File: config.mk
export PLATFORM = ihp-sg13g2
export DESIGN_NAME = mips_multicycle_ctrl_flat
export DESIGN_NICKNAME = d
export VERILOG_FILES = /design/src/rtl/mips_multicycle_ctrl_if.sv /design/src/rtl/mips_multicycle_ctrl.sv /design/src/flat_wrapper.sv
export SDC_FILE = /design/constraint.sdc
export NUM_CORES = 1
export LEC_CHECK = 0
export ABC_AREA = 0
export BUFFER_PORTS_ARGS = -buffer_cell sg13g2_buf_2
export CAP_MARGIN = 25
export CORE_MARGIN = 35
export CORE_UTILIZATION = 53
export CTS_CLUSTER_SIZE = 6
export DETAILED_ROUTE_END_ITERATION = 7
export MAX_ROUTING_LAYER = Metal4
export PLACE_DENSITY = 0.88
export SLEW_MARGIN = 15
export SYNTH_ARGS = -nofsm -noshare
export SYNTH_HDL_FRONTEND = slang
export SYNTH_SLANG_ARGS = --single-unit
File: constraint.sdc
create_clock -name clk -period 1.5 [get_ports clk]
set_input_delay 0.375 -clock clk [delete_from_list [all_inputs] [get_ports clk]]
set_output_delay 0.375 -clock clk [all_outputs]
set_load 0.1 [all_outputs]
File: src/rtl/mips_multicycle_ctrl_if.sv
// Controller <-> datapath/memory bundle for the multi-cycle MIPS controller.
// master = controller side, slave = datapath/memory side.
interface mips_multicycle_ctrl_if;
    logic [5:0] op;
    logic [5:0] funct;
    logic       zero;
    logic       mem_ready;
    logic [2:0] alucon;
    logic       alu_src_a;
    logic [1:0] alu_src_b;
    logic       pc_write;
    logic       pc_write_cond;
    logic [1:0] pc_src;
    logic       ir_write;
    logic       iord;
    logic       mem_read;
    logic       mem_write;
    logic       reg_write;
    logic       reg_dst;
    logic       mem_to_reg;

    modport master (
        input  op, funct, zero, mem_ready,
        output alucon, alu_src_a, alu_src_b, pc_write, pc_write_cond, pc_src,
               ir_write, iord, mem_read, mem_write, reg_write, reg_dst, mem_to_reg
    );
    modport slave (
        output op, funct, zero, mem_ready,
        input  alucon, alu_src_a, alu_src_b, pc_write, pc_write_cond, pc_src,
               ir_write, iord, mem_read, mem_write, reg_write, reg_dst, mem_to_reg
    );
endinterface

File: src/rtl/mips_multicycle_ctrl.sv
// Multi-cycle MIPS control FSM with memory-timeout fault and sticky HALT.
// Optional MIPSCTL_PERF_EN adds instr_retired / cycle_count counters.
module mips_multicycle_ctrl #(
    parameter int MEM_TIMEOUT = 255
) (
    input  logic                         clk,
    input  logic                         rst_n,
    mips_multicycle_ctrl_if.master       bus,
    output logic                         fault,
    output logic [3:0]                   state_dbg
`ifdef MIPSCTL_PERF_EN
    ,
    output logic [31:0]                  instr_retired,
    output logic [31:0]                  cycle_count
`endif
);
    typedef enum logic [3:0] {
        FETCH = 4'd0, DECODE = 4'd1, EXEC_R = 4'd2, R_WB = 4'd3,
        EXEC_I = 4'd4, I_WB = 4'd5, MEM_ADDR = 4'd6, MEM_RD = 4'd7,
        MEM_WB = 4'd8, MEM_WR = 4'd9, BRANCH = 4'd10, JUMP = 4'd11,
        HALT = 4'd15
    } state_t;

    localparam logic [5:0] OP_R = 6'h00, OP_LW = 6'h23, OP_SW = 6'h2b, OP_BEQ = 6'h04,
                           OP_J = 6'h02, OP_ADDI = 6'h08, OP_ANDI = 6'h0c, OP_ORI = 6'h0d;
    localparam logic [5:0] F_ADD = 6'h20, F_SUB = 6'h22, F_AND = 6'h24, F_OR = 6'h25;
    localparam logic [2:0] ALU_ADD = 3'b000, ALU_SUB = 3'b001, ALU_AND = 3'b010, ALU_OR = 3'b011;
    localparam logic [7:0] TO_LAST = 8'(MEM_TIMEOUT - 1);

    state_t     state, state_nx;
    logic [7:0] tcnt, tcnt_nx;
    logic       fault_q, fault_nx;
    logic       wait_st;

    assign wait_st = (state == FETCH) || (state == MEM_RD) || (state == MEM_WR);

    // All outputs are forced low while rst_n is held, regardless of state.
    always_comb begin
        state_nx          = state;
        tcnt_nx           = '0;
        fault_nx          = fault_q;
        bus.alucon        = ALU_ADD;
        bus.alu_src_a     = 1'b0;
        bus.alu_src_b     = 2'd0;
        bus.pc_write      = 1'b0;
        bus.pc_write_cond = 1'b0;
        bus.pc_src        = 2'd0;
        bus.ir_write      = 1'b0;
        bus.iord          = 1'b0;
        bus.mem_read      = 1'b0;
        bus.mem_write     = 1'b0;
        bus.reg_write     = 1'b0;
        bus.reg_dst       = 1'b0;
        bus.mem_to_reg    = 1'b0;
        fault             = 1'b0;
        state_dbg         = 4'd0;
        if (rst_n) begin
            fault     = fault_q;
            state_dbg = state;
            case (state)
                FETCH: begin
                    bus.mem_read  = 1'b1;
                    bus.alu_src_b = 2'd1;
                    if (bus.mem_ready) begin
                        bus.ir_write = 1'b1;
                        bus.pc_write = 1'b1;
                        state_nx     = DECODE;
                    end
                end
                DECODE: begin
                    bus.alu_src_b = 2'd3;
                    case (bus.op)
                        OP_R:                      state_nx = EXEC_R;
                        OP_LW, OP_SW:              state_nx = MEM_ADDR;
                        OP_BEQ:                    state_nx = BRANCH;
                        OP_J:                      state_nx = JUMP;
                        OP_ADDI, OP_ANDI, OP_ORI:  state_nx = EXEC_I;
                        default:                   state_nx = HALT;
                    endcase
                end
                EXEC_R: begin
                    bus.alu_src_a = 1'b1;
                    state_nx      = R_WB;
                    case (bus.funct)
                        F_ADD:   bus.alucon = ALU_ADD;
                        F_SUB:   bus.alucon = ALU_SUB;
                        F_AND:   bus.alucon = ALU_AND;
                        F_OR:    bus.alucon = ALU_OR;
                        default: state_nx   = HALT;
                    endcase
                end
                R_WB: begin
                    bus.reg_write = 1'b1;
                    bus.reg_dst   = 1'b1;
                    state_nx      = FETCH;
                end
                EXEC_I: begin
                    bus.alu_src_a = 1'b1;
                    bus.alu_src_b = 2'd2;
                    state_nx      = I_WB;
                    case (bus.op)
                        OP_ANDI: bus.alucon = ALU_AND;
                        OP_ORI:  bus.alucon = ALU_OR;
                        default: bus.alucon = ALU_ADD;
                    endcase
                end
                I_WB: begin
                    bus.reg_write = 1'b1;
                    state_nx      = FETCH;
                end
                MEM_ADDR: begin
                    bus.alu_src_a = 1'b1;
                    bus.alu_src_b = 2'd2;
                    state_nx      = (bus.op == OP_SW) ? MEM_WR : MEM_RD;
                end
                MEM_RD: begin
                    bus.mem_read = 1'b1;
                    bus.iord     = 1'b1;
                    if (bus.mem_ready) state_nx = MEM_WB;
                end
                MEM_WB: begin
                    bus.reg_write  = 1'b1;
                    bus.mem_to_reg = 1'b1;
                    state_nx       = FETCH;
                end
                MEM_WR: begin
                    bus.mem_write = 1'b1;
                    bus.iord      = 1'b1;
                    if (bus.mem_ready) state_nx = FETCH;
                end
                BRANCH: begin
                    bus.alu_src_a     = 1'b1;
                    bus.alucon        = ALU_SUB;
                    bus.pc_src        = 2'd1;
                    bus.pc_write_cond = 1'b1;
                    bus.pc_write      = bus.zero;
                    state_nx          = FETCH;
                end
                JUMP: begin
                    bus.pc_src   = 2'd2;
                    bus.pc_write = 1'b1;
                    state_nx     = FETCH;
                end
                HALT:    state_nx = HALT;
                default: state_nx = HALT;
            endcase
            // Wait counter runs only while a memory state is stalled.
            if (wait_st && !bus.mem_ready) begin
                tcnt_nx = tcnt + 8'd1;
                if (tcnt == TO_LAST) state_nx = HALT;
            end
            if (state_nx == HALT) fault_nx = 1'b1;
        end
    end

    always_ff @(posedge clk) begin
        if (!rst_n) begin
            state   <= FETCH;
            tcnt    <= '0;
            fault_q <= 1'b0;
        end else begin
            state   <= state_nx;
            tcnt    <= tcnt_nx;
            fault_q <= fault_nx;
        end
    end

`ifdef MIPSCTL_PERF_EN
    logic [31:0] ret_q, cyc_q;

    always_ff @(posedge clk) begin
        if (!rst_n) begin
            ret_q <= '0;
            cyc_q <= '0;
        end else begin
            if (state != HALT) cyc_q <= cyc_q + 32'd1;
            if (state_nx == FETCH && state != FETCH) ret_q <= ret_q + 32'd1;
        end
    end

    assign instr_retired = rst_n ? ret_q : 32'd0;
    assign cycle_count   = rst_n ? cyc_q : 32'd0;
`endif
endmodule

File: src/flat_wrapper.sv
// flat-port wrapper written by rule: the top's interface ports become plain ports
module mips_multicycle_ctrl_flat 
#(
    parameter int MEM_TIMEOUT = 255
)
  (clk, rst_n, fault, state_dbg, bus_op, bus_funct, bus_zero, bus_mem_ready, bus_alucon, bus_alu_src_a, bus_alu_src_b, bus_pc_write, bus_pc_write_cond, bus_pc_src, bus_ir_write, bus_iord, bus_mem_read, bus_mem_write, bus_reg_write, bus_reg_dst, bus_mem_to_reg);
  mips_multicycle_ctrl_if bus_i ();
  input  logic clk;
  input  logic rst_n;
  output logic fault;
  output logic [3:0] state_dbg;
  input wire logic [$bits(bus_i.op)-1:0] bus_op;
  input wire logic [$bits(bus_i.funct)-1:0] bus_funct;
  input wire logic [$bits(bus_i.zero)-1:0] bus_zero;
  input wire logic [$bits(bus_i.mem_ready)-1:0] bus_mem_ready;
  output wire logic [$bits(bus_i.alucon)-1:0] bus_alucon;
  output wire logic [$bits(bus_i.alu_src_a)-1:0] bus_alu_src_a;
  output wire logic [$bits(bus_i.alu_src_b)-1:0] bus_alu_src_b;
  output wire logic [$bits(bus_i.pc_write)-1:0] bus_pc_write;
  output wire logic [$bits(bus_i.pc_write_cond)-1:0] bus_pc_write_cond;
  output wire logic [$bits(bus_i.pc_src)-1:0] bus_pc_src;
  output wire logic [$bits(bus_i.ir_write)-1:0] bus_ir_write;
  output wire logic [$bits(bus_i.iord)-1:0] bus_iord;
  output wire logic [$bits(bus_i.mem_read)-1:0] bus_mem_read;
  output wire logic [$bits(bus_i.mem_write)-1:0] bus_mem_write;
  output wire logic [$bits(bus_i.reg_write)-1:0] bus_reg_write;
  output wire logic [$bits(bus_i.reg_dst)-1:0] bus_reg_dst;
  output wire logic [$bits(bus_i.mem_to_reg)-1:0] bus_mem_to_reg;
  assign bus_i.op = bus_op;
  assign bus_i.funct = bus_funct;
  assign bus_i.zero = bus_zero;
  assign bus_i.mem_ready = bus_mem_ready;
  assign bus_alucon = bus_i.alucon;
  assign bus_alu_src_a = bus_i.alu_src_a;
  assign bus_alu_src_b = bus_i.alu_src_b;
  assign bus_pc_write = bus_i.pc_write;
  assign bus_pc_write_cond = bus_i.pc_write_cond;
  assign bus_pc_src = bus_i.pc_src;
  assign bus_ir_write = bus_i.ir_write;
  assign bus_iord = bus_i.iord;
  assign bus_mem_read = bus_i.mem_read;
  assign bus_mem_write = bus_i.mem_write;
  assign bus_reg_write = bus_i.reg_write;
  assign bus_reg_dst = bus_i.reg_dst;
  assign bus_mem_to_reg = bus_i.mem_to_reg;
  mips_multicycle_ctrl #(.MEM_TIMEOUT(MEM_TIMEOUT)) u_core (.clk(clk), .rst_n(rst_n), .bus(bus_i), .fault(fault), .state_dbg(state_dbg));
endmodule
Word-level counts from Yosys, hierarchy flattened:

Cells that the tools add are included.

* bits in registers: 13
* bits of input ports: 16
* output and inout port bits: 22
* logic and storage cells: 85

* $add $sub $neg: 1
* equal/unequal tests: 24
* multiplexer cells: 41
* reductions and logical operators: 16

Operator list (number)
* 6-bit == test (second input constant): 6
* 4-bit two-way mux: 9
* 4-bit case mux with 8 select lines: 1
* 1-bit two-way mux: 21
* 4-bit == test (second input constant): 5
* 4-bit case mux with 5 select lines: 1
* 6-bit by 4-bit == test with 1-bit output (second input constant): 3
* 4-bit by 3-bit == test with 1-bit output (second input constant): 4
* 2-bit case mux with 3 select lines: 2
* 3-bit case mux with 3 select lines: 1
* 8-bit by 1-bit adder with 8-bit output (second input constant): 1
* 4-bit by 2-bit == test with 1-bit output (second input constant): 2
* 8-bit == test (second input constant): 1
* 2-bit case mux with 2 select lines: 2
* 2-bit OR reduction: 4
* 4-bit OR reduction: 2
* 6-bit by 2-bit == test with 1-bit output (second input constant): 1
* 6-bit by 3-bit == test with 1-bit output (second input constant): 1
* 6-bit zero test: 1
* 3-bit OR reduction: 2
* 5-bit OR reduction: 1
* 4-bit by 1-bit == test with 1-bit output (second input constant): 1
* 4-bit zero test: 1
* 2-bit two-way mux: 2
* other kinds (6): 7

Depth between registers and ports, before layout:

Gate-level depths: netlist of run 1.

* depth after elaboration: 8
* mapped depth: 7
* depth with buffers taken out: 6

Worst setup path after synthesis of run 1:

No wires, ideal clock.

* path type: input port to output port
* start: input port rst_n
* end: output port bus_pc_write
* data arrival time: 2.066 ns
* data required time: 1.125 ns
* slack: -0.941 ns
* stages on the path: 4
* buffers on the path: 1
* cells stage by stage: buf_4 > nand2_1 > nor3_1 > or2_1

* longest elaborated chain between the ends: 1

Ends and longest elaborated chain
* from (decl): line flat_wrapper.sv:9 `input logic rst_n;`
* 1-bit two-way mux: line mips_multicycle_ctrl.sv:57 `if (rst_n) begin`
* to (decl): line flat_wrapper.sv:19 `output wire logic [$bits(bus_i.pc_write)-1:0] bus_pc_write;`

No other way between the ends.

Worst setup path in the final report of run 1:

* start: input port bus_op[5]
* end: output port bus_alucon[0]

* longest elaborated chain between the ends: 4
* elaborated cells on any way between the ends: 5
* those cells by class: 2 x eq/ne; 3 x mux

Ends and longest elaborated chain
* from (decl): line flat_wrapper.sv:12 `input wire logic [$bits(bus_i.op)-1:0] bus_op;`
* 6-bit by 4-bit == test with 1-bit output: line mips_multicycle_ctrl.sv:101 `case (bus.op)`
* 2-bit case mux with 2 select lines (*): line mips_multicycle_ctrl.sv:101
* 3-bit case mux with 3 select lines (*): line mips_multicycle_ctrl.sv:60 `case (state)`
* 3-bit two-way mux (*): line mips_multicycle_ctrl.sv:57
* to (decl): line flat_wrapper.sv:16 `output wire logic [$bits(bus_i.alucon)-1:0] bus_alucon;`

Mark *: on every way between the ends. The rest lies on a longest branch, timed or not.

==> results of run 1 <==
[power groups by stage]
stage	logic, mW	clock network (mW)	registers (mW)
6_report	1.47	0.112	0.631
5_1_grt	1.53	0.120	0.635
4_1_cts	1.38	0.111	0.628
3_5_place_dp	1.35	0	0.631
3_3_place_gp	1.32	0	0.625
2_1_floorplan	0.989	0	0.605
[logic make-up (layout without fill, tap and decap cells)]
group	count (synthesis)	in the layout	synth area share, %
other cells	2	14	0.693
xor+xnor	8	8	5.55
simple gates	91	91	38.3
flops	13	13	30.4
mux	1	1	0.867
compound gates	28	28	14.2
buf+inv	17	70	9.97
[worst register-to-register path: stages, from the launching register on]
cell      delay (ns)
dfrbpq_2        0.22
buf_1           0.08
buf_1           0.13
nor4_1          0.20
a221oi_1        0.12
nor3_2          0.13
or2_1           0.14
nor2_1          0.06
a221oi_1        0.23
[routing by layer]
layer   wire length, µm  track usage, %  vias to the layer above
Metal2             3380            10.8                      673
Metal3             2930            6.12                      148
Metal4              858           0.126                        0
Metal5                0               -                        -
Metal1                -               -                      665
[synthesized netlist by cell type (all sizes together)]
| master | n | area [µm²] |
|---|---|---|
| a21o | 3 | 38.1 |
| a21oi | 6 | 59.9 |
| a221oi | 4 | 58.1 |
| a22oi | 3 | 32.5 |
| and2 | 5 | 45.4 |
| and3 | 2 | 25.4 |
| and4 | 2 | 30.8 |
| buf | 8 | 147 |
| dfrbpq | 13 | 637 |
| inv | 9 | 61.7 |
| mux2 | 1 | 18.1 |
| nand2 | 13 | 98.0 |
| nand2b | 6 | 59.9 |
| nand3 | 4 | 36.3 |
| nand4 | 5 | 54.4 |
| nor2 | 33 | 240 |
| nor2b | 8 | 76.2 |
| nor3 | 5 | 52.6 |
| nor4 | 3 | 32.7 |
| o21ai | 12 | 109 |
| or2 | 4 | 36.3 |
| or4 | 1 | 14.5 |
| tiehi | 1 | 7.26 |
| tielo | 1 | 7.26 |
| xnor2 | 2 | 29.0 |
| xor2 | 6 | 87.1 |
[final cells by class]
cell class,count,share of cell area (%)
Multi-Input combinational cell,128,40.3
Timing Repair Buffer,57,32.9
Sequential cell,13,20.2
Tie cell,14,3.19
Inverter,9,2.45
Clock buffer,3,0.854
Clock inverter,1,0.171
[flip-flops by register name, indices dropped and copies added, names as in the netlist]
| register | count |
|---|---|
| u_core.tcnt | 8 |
| u_core.fault_q | 1 |
| u_core.state | 4 |
[worst min-delay path by stage]
stage,startpoint,end,slack [ns],cells past startpoint
2_1_floorplan,u_core.fault_q,u_core.fault_q,0.26,2
3_3_place_gp,u_core.fault_q,u_core.fault_q,0.28,2
3_5_place_dp,u_core.fault_q,u_core.fault_q,0.31,2
4_1_cts,u_core.fault_q,u_core.fault_q,0.33,2
5_1_grt,u_core.fault_q,u_core.fault_q,0.34,2
6_report,u_core.fault_q,u_core.fault_q,0.33,2
[per-stage QoR]
stage / hold slack (ns) / power (mW)
5_1_grt: 0.342 / 2.29
3_3_place_gp: 0.283 / 1.94
6_report: 0.328 / 2.21
3_5_place_dp: 0.309 / 1.98
4_1_cts: 0.329 / 2.11
2_1_floorplan: 0.265 / 1.59
[timing repair]
item                       in CTS  in global routing
setup endpoints to repair       6                 10
gates resized for setup         5                 10
pin swaps                       4                  3
setup buffers                   1                  2
==> summary by stage, run 1 <==
Outcome
The run finished, with violations left. The checks that failed: negative setup slack.

CTS
The number of buffers created by CTS is 3. TritonCTS built the clock tree. The clock transition time at the flip-flop clock pins of the worst setup and hold paths is 0.07 ns. The number of buffers inserted for hold repair after clock tree synthesis is 0. No sink is reached through more buffers than the 2 on the longest clock path. The number of sinks on the clock net is 13. The clock root buffer master is buf_2. The clock reaches the later pin of the worst-skew pair after ~0.17 ns.

The H-tree level count is 1.

Floorplan
The die is around 130 µm tall. The die covers between 0.015 and 0.02 mm². The number of standard-cell rows in the floorplan is 15. The well-tap cell count is 0. The horizontal die dimension is between 100 and 150 µm.

The number of placed I/O pins is 38. The core region is 0.00354 mm². For this configuration, the core starts out at a cell density of 59.2%.

Layout
The fraction of layout cells with a size suffix above 1 is 29.3%. For this run, the post-layout net count is roughly 240. The sequential cells in the finished layout cover a total of approximately 640 µm². Cells fill around 90% of the core in the end. In the layout the commonest cells are nor2_1, buf_2, buf_1. Summing all multi-input logic gate instances after layout gives around 0.0013 mm². 0 antenna diodes ended up in the layout. The commonest non-fill, non-tap cell in the layout is nor2_1.

The finished layout holds ~230 standard cells, fillers aside. The area growth from synthesis to final layout is 52.2%. The final-layout fill cell count is around 110. Once layout is done, the placed cells without fillers occupy between 0.003 and 0.004 mm².

Route
The total routed wirelength is 7180 µm. The number of design-rule violations left by the first detailed-router iteration is around 170. The post-route antenna net violation count is 0. For this block, the via count after detailed routing is 1,486. After detailed routing, the number of vias per cell comes to between 6 and 7. The DRC violation count after routing is 0. The count of TritonRoute iterations in the first routing pass is 4. The wire length per cell after detailed routing is roughly 32 µm.

Critical path
The cell with the largest stage delay on the worst path is a21o_2. For flop-to-flop paths, the worst setup slack is 0.04 ns. The number of buffers and inverters on the critical path is 2. The capturing point of the worst reg2reg path is u_core.state[1]. The number of cells on the worst reg-to-reg path is 8. The data arrival time of the critical path is ~1.2 ns. The gate family responsible for the most delay along the worst path is simple AND/OR/NAND/NOR gates. The critical path goes through buf_2, nor2_1, nand4_1, nor2_1, nand2_1, o21ai_1, a21o_2, buf_16.

The worst setup path is captured at an output port. The worst setup path is launched from a primary input. The start point of the critical path is bus_op[5].

At the worst endpoint, the required time is ~1.1 ns. The most numerous cell type found on the critical path is nor2_1. In this run the worst path has a maximum fanout of 4. In this run the critical register-to-register path is launched from u_core.state[2].

The worst setup path is of the in -> out kind. For this run, the slowest stage of the critical path takes roughly 0.16 ns. Counting buffers and inverters, the worst setup path is 8 cells deep. The critical path ends at bus_alucon[0].

Placement
Detailed placement finished with a half-perimeter wire length of about 4700 µm. In this run the tool buffered the top-level ports with 36 buffer cells. The placer congestion estimate is around 0.64. The number of placed instances, taps included is roughly 220.

Before CTS, the worst setup slack after placement is -0.0920 ns. The cell area after placement is 0.00302 mm².

Min path
The class of the most critical hold timing path is reg -> reg.

Global routing
The number of global-route vias before repair is approximately 1,300. The first-pass GRT wire length is around 8400 µm. For this run the aggregate overflow at the end of global routing stands at 0. Entering global routing, the biggest net connects 9 pins. Global routing used 5.72% of the available tracks. The initial antenna violation count was 0.

Power and ir drop
The share of power burned in the clock network is 5.0%. The share of total power dissipated in sequential elements is between 20% and 30%. Combinational logic burns ~66% of the power.

The total power per unit cell area is 694 mW/mm². The power dissipated by switching net loads is about 1.1 mW. The worst-case IR drop observed on VDD is about 8600 µV. The switching fraction of total power is roughly half. In this run the static leakage power is between 60 and 70 nW.

Cell internal power was estimated by the tool at ~1.1 mW.

Synth
The share of the yosys chip area belonging to registers is a little under a third. Averaged over all synthesized cells, the footprint is between 10 and 15 µm². Synthesis inferred 13 register bits.

Synthesis produced 160 cells. The count of warnings emitted by yosys is 1. The synthesized netlist occupies a cell area of around 0.0021 mm². Synthesis instantiated 35 different standard cells from the library.

Timing
The post-layout minimum cycle time is about 1.6 ns. The setup slack after layout is -0.0751 ns. The worst slew margin relative to its limit is 88.7%. The setup TNS after final layout is -0.0984 ns. Setup repair after global routing could not meet its margin everywhere. The max-fanout violation count is 0. The final critical path takes up 105% of the cycle. The number of pins exceeding their max-slew limit in the final report is 0. For this run, the top clock speed supported by timing is 635 MHz. On the final layout, the worst clock skew is ~0.0028 ns. The measured slew at the worst slew-check pin is 0.284 ns. The total setup violations reported at the end of the flow is 2.

The total count of hold-check failures in the final report is 0.

Job
The total of max-cap violations is 0.
(Power assumes the default switching activity.)
==> inputs of run 2 (changes only) <==
- CORE_AREA: not set -> 35 35 98 101
- CORE_MARGIN: 35 -> not set
- CORE_UTILIZATION: 53 -> not set
- DIE_AREA: not set -> 0 0 133 136
- clock period: 1.5 -> 1.94 ns (I/O delays scaled with it)
==> summary by stage, run 2 (synthesis results as in run 1) <==
Timing
At the pin with the least slew margin, the transition time is between 0.2 and 0.3 ns. The max-fanout violation count is 0. Setup violations remaining at the end of the flow were counted as 0. The post-layout minimum cycle time is 1.82 ns.

The tightest hold path in the finished design has a slack of between 0.2 and 0.3 ns. The final critical path takes up roughly 94% of the cycle. In this run the tightest slew margin relative to its limit is between 90% and 100%. Static timing analysis puts the maximum clock frequency at about 550 MHz. The clock tree skew after final layout is slightly below 0.008 ns.

Setup repair after global routing left no endpoint under its margin. The total count of hold-check failures in the final report is 0. The number of pins exceeding their max-slew limit in the final report is 0.

Route
The routed layout has around 1,200 vias. The final layout contains routed wiring with a total length of between 5000 and 6000 µm. The count of TritonRoute iterations in the first routing pass is 4. The average via count per standard cell is 5.71.

After detailed routing, the number of remaining DRC violations is 0. Once detail routing completed, the nets flagged for antenna violations numbered 0. In this run, the number of DRC markers left after iteration 0 of detailed routing was around 100. The wire length per cell after detailed routing is around 24 µm.

CTS
The clock tree from TritonCTS is built. CTS built an H-tree with a depth of 1. Clock tree synthesis inserted a total of 3 buffers.

In this run the post-CTS setup repair buffer count came out at 0. After clock tree synthesis, the clock-pin slew on the worst setup and hold paths is ~0.070 ns. The later pin in the worst-skew pair is clocked with a latency of between 0.15 and 0.2 ns. The deepest clock path buffer count is 2.

The clock root buffer master is buf_2. The clock drives 13 sinks.

Placement
Routability-driven placement finished with a final weighted congestion of 0.633. Once placement completed, the tool counted placed cells totaling roughly 210. The number of buffers added on ports is 36.

The cell area after placement is approximately 0.0024 mm². After legalization and detailed placement, the total HPWL measured between 4000 and 5000 µm.

Power and ir drop
The leakage component of the power is 89.9 nW. IR analysis of the VDD net gives a maximum drop of between 3000 and 4000 µV. Power spread over the standard cell area amounts to between 500 and 600 mW/mm².

Layout
The fraction of layout cells with a size suffix above 1 is about a quarter. The final-layout fill cell count is ~220. In the layout the commonest cells are buf_2, nor2_1, dfrbpq_1, tiehi. The number of flip-flops in the largest register is 8. The number of diodes is 0. The final instance area is between 0.002 and 0.0025 mm². The largest registers in the layout are u_core.tcnt x8, u_core.state x4, u_core.fault_q x1. Leaving out fill and tap cells, the most frequent cell in the layout is buf_2. The area growth from synthesis to final layout is 18.9%. The register ranked first by flip-flop count is u_core.tcnt. In the final layout, flip-flops and latches occupy ~640 µm². The number of nets in the layout is around 230. In the final layout, the multi-input gates occupy around 0.0013 mm². For this run, the number of standard cells in the final layout without fillers is 212.

Global routing
In the global route stage, overall resource usage came out at 5.14%. The initial antenna violation count is 0. The number of global-route vias before repair came to about 1,200. Entering global routing, the biggest net connects 9 pins. The first global-routing pass estimated ~7600 µm of wire. The total congestion overflow is 0.

Floorplan
In this run the count of I/O pins placed on the die edge is 38. Tap insertion was completed with 0 tapcells. The floorplan has 16 rows.

The initial standard-cell utilization of the core is a little under three fifths. The overall die height is approximately 140 µm. The core region is ~0.0038 mm². The die covers 0.0181 mm². The horizontal die dimension is around 130 µm.

Critical path
The worst setup path is of the in -> out kind. At the worst endpoint, the arrival time is around 1.3 ns. The count of cells along the worst register-to-register path is 7. In this run the worst path has a maximum fanout of 4. The data required time of the critical path is 1.45 ns. The endpoint type of the worst setup path is an output port. The worst setup path is launched from a primary input.

Job
The total of max-cap violations is 0.

Outcome
The flow ran to the end, and the final reports show no timing, DRC or antenna violations.

Min path
The class of the most critical hold timing path is reg -> reg. The number of cells traversed by the worst hold path is 2.
run 2: cell types whose count changed in the layout (fill, tap and decap cells not counted), sizes merged:
cell / before / now
buf: 60 / 47
run 2: what timing repair did:
item                                   4_1_cts  5_1_grt
hold buffers                                 0        0
setup endpoints to repair                    0        1
gates resized for setup                      0        2
endpoints found under the hold margin        0        0
run 2: layout make-up:
class,instances,share of cell area [%]
sequential,13,25.6
clock buffer,3,1.09
clock inverter,1,0.219
inverter,9,2.48
timing repair buffer,44,15.7
multi-input combinational,128,50.9
tie,14,4.08
run 2: metal layers:
metal   wire [µm]  GRT usage, %
Metal2       3060          10.4
Metal4         78             0
Metal5          0             -
Metal3       1950          5.04
run 2: final timing paths:
check	start	endpoint	slack, ns
worst max-delay path	bus_op[3]	bus_alucon[0]	0.12
worst min-delay path	u_core.fault_q	u_core.fault_q	0.30
worst max register to register	u_core.state[2]	u_core.fault_q	0.52
worst min register to register	u_core.fault_q	u_core.fault_q	0.30
run 2: per-stage QoR:
step	power [mW]	utilization, %	TNS, ns	setup slack [ns]
finish	1.43	65.5	0	0.119
global route	1.50	65.5	0	0.0156
CTS	1.43	65.1	0	0.0422
detailed placement	1.35	64.3	0	0.0472
global placement	1.32	64.3	0	0.115
floorplan	1.22	-	-0.275	-0.214
run 2: worst max-delay path: stages:
cell,delay [ns]
buf_2,0.07
nor2b_1,0.13
nand4_1,0.13
nor2_1,0.10
nand2_1,0.07
o21ai_1,0.05
a21o_1,0.13
buf_4,0.16
run 2: report_power, final:
| group | switching, mW | internal [mW] |
|---|---|---|
| combinational | 0.627 | 0.237 |
| clock | 0.0528 | 0.0326 |
| sequential | 0.0495 | 0.432 |
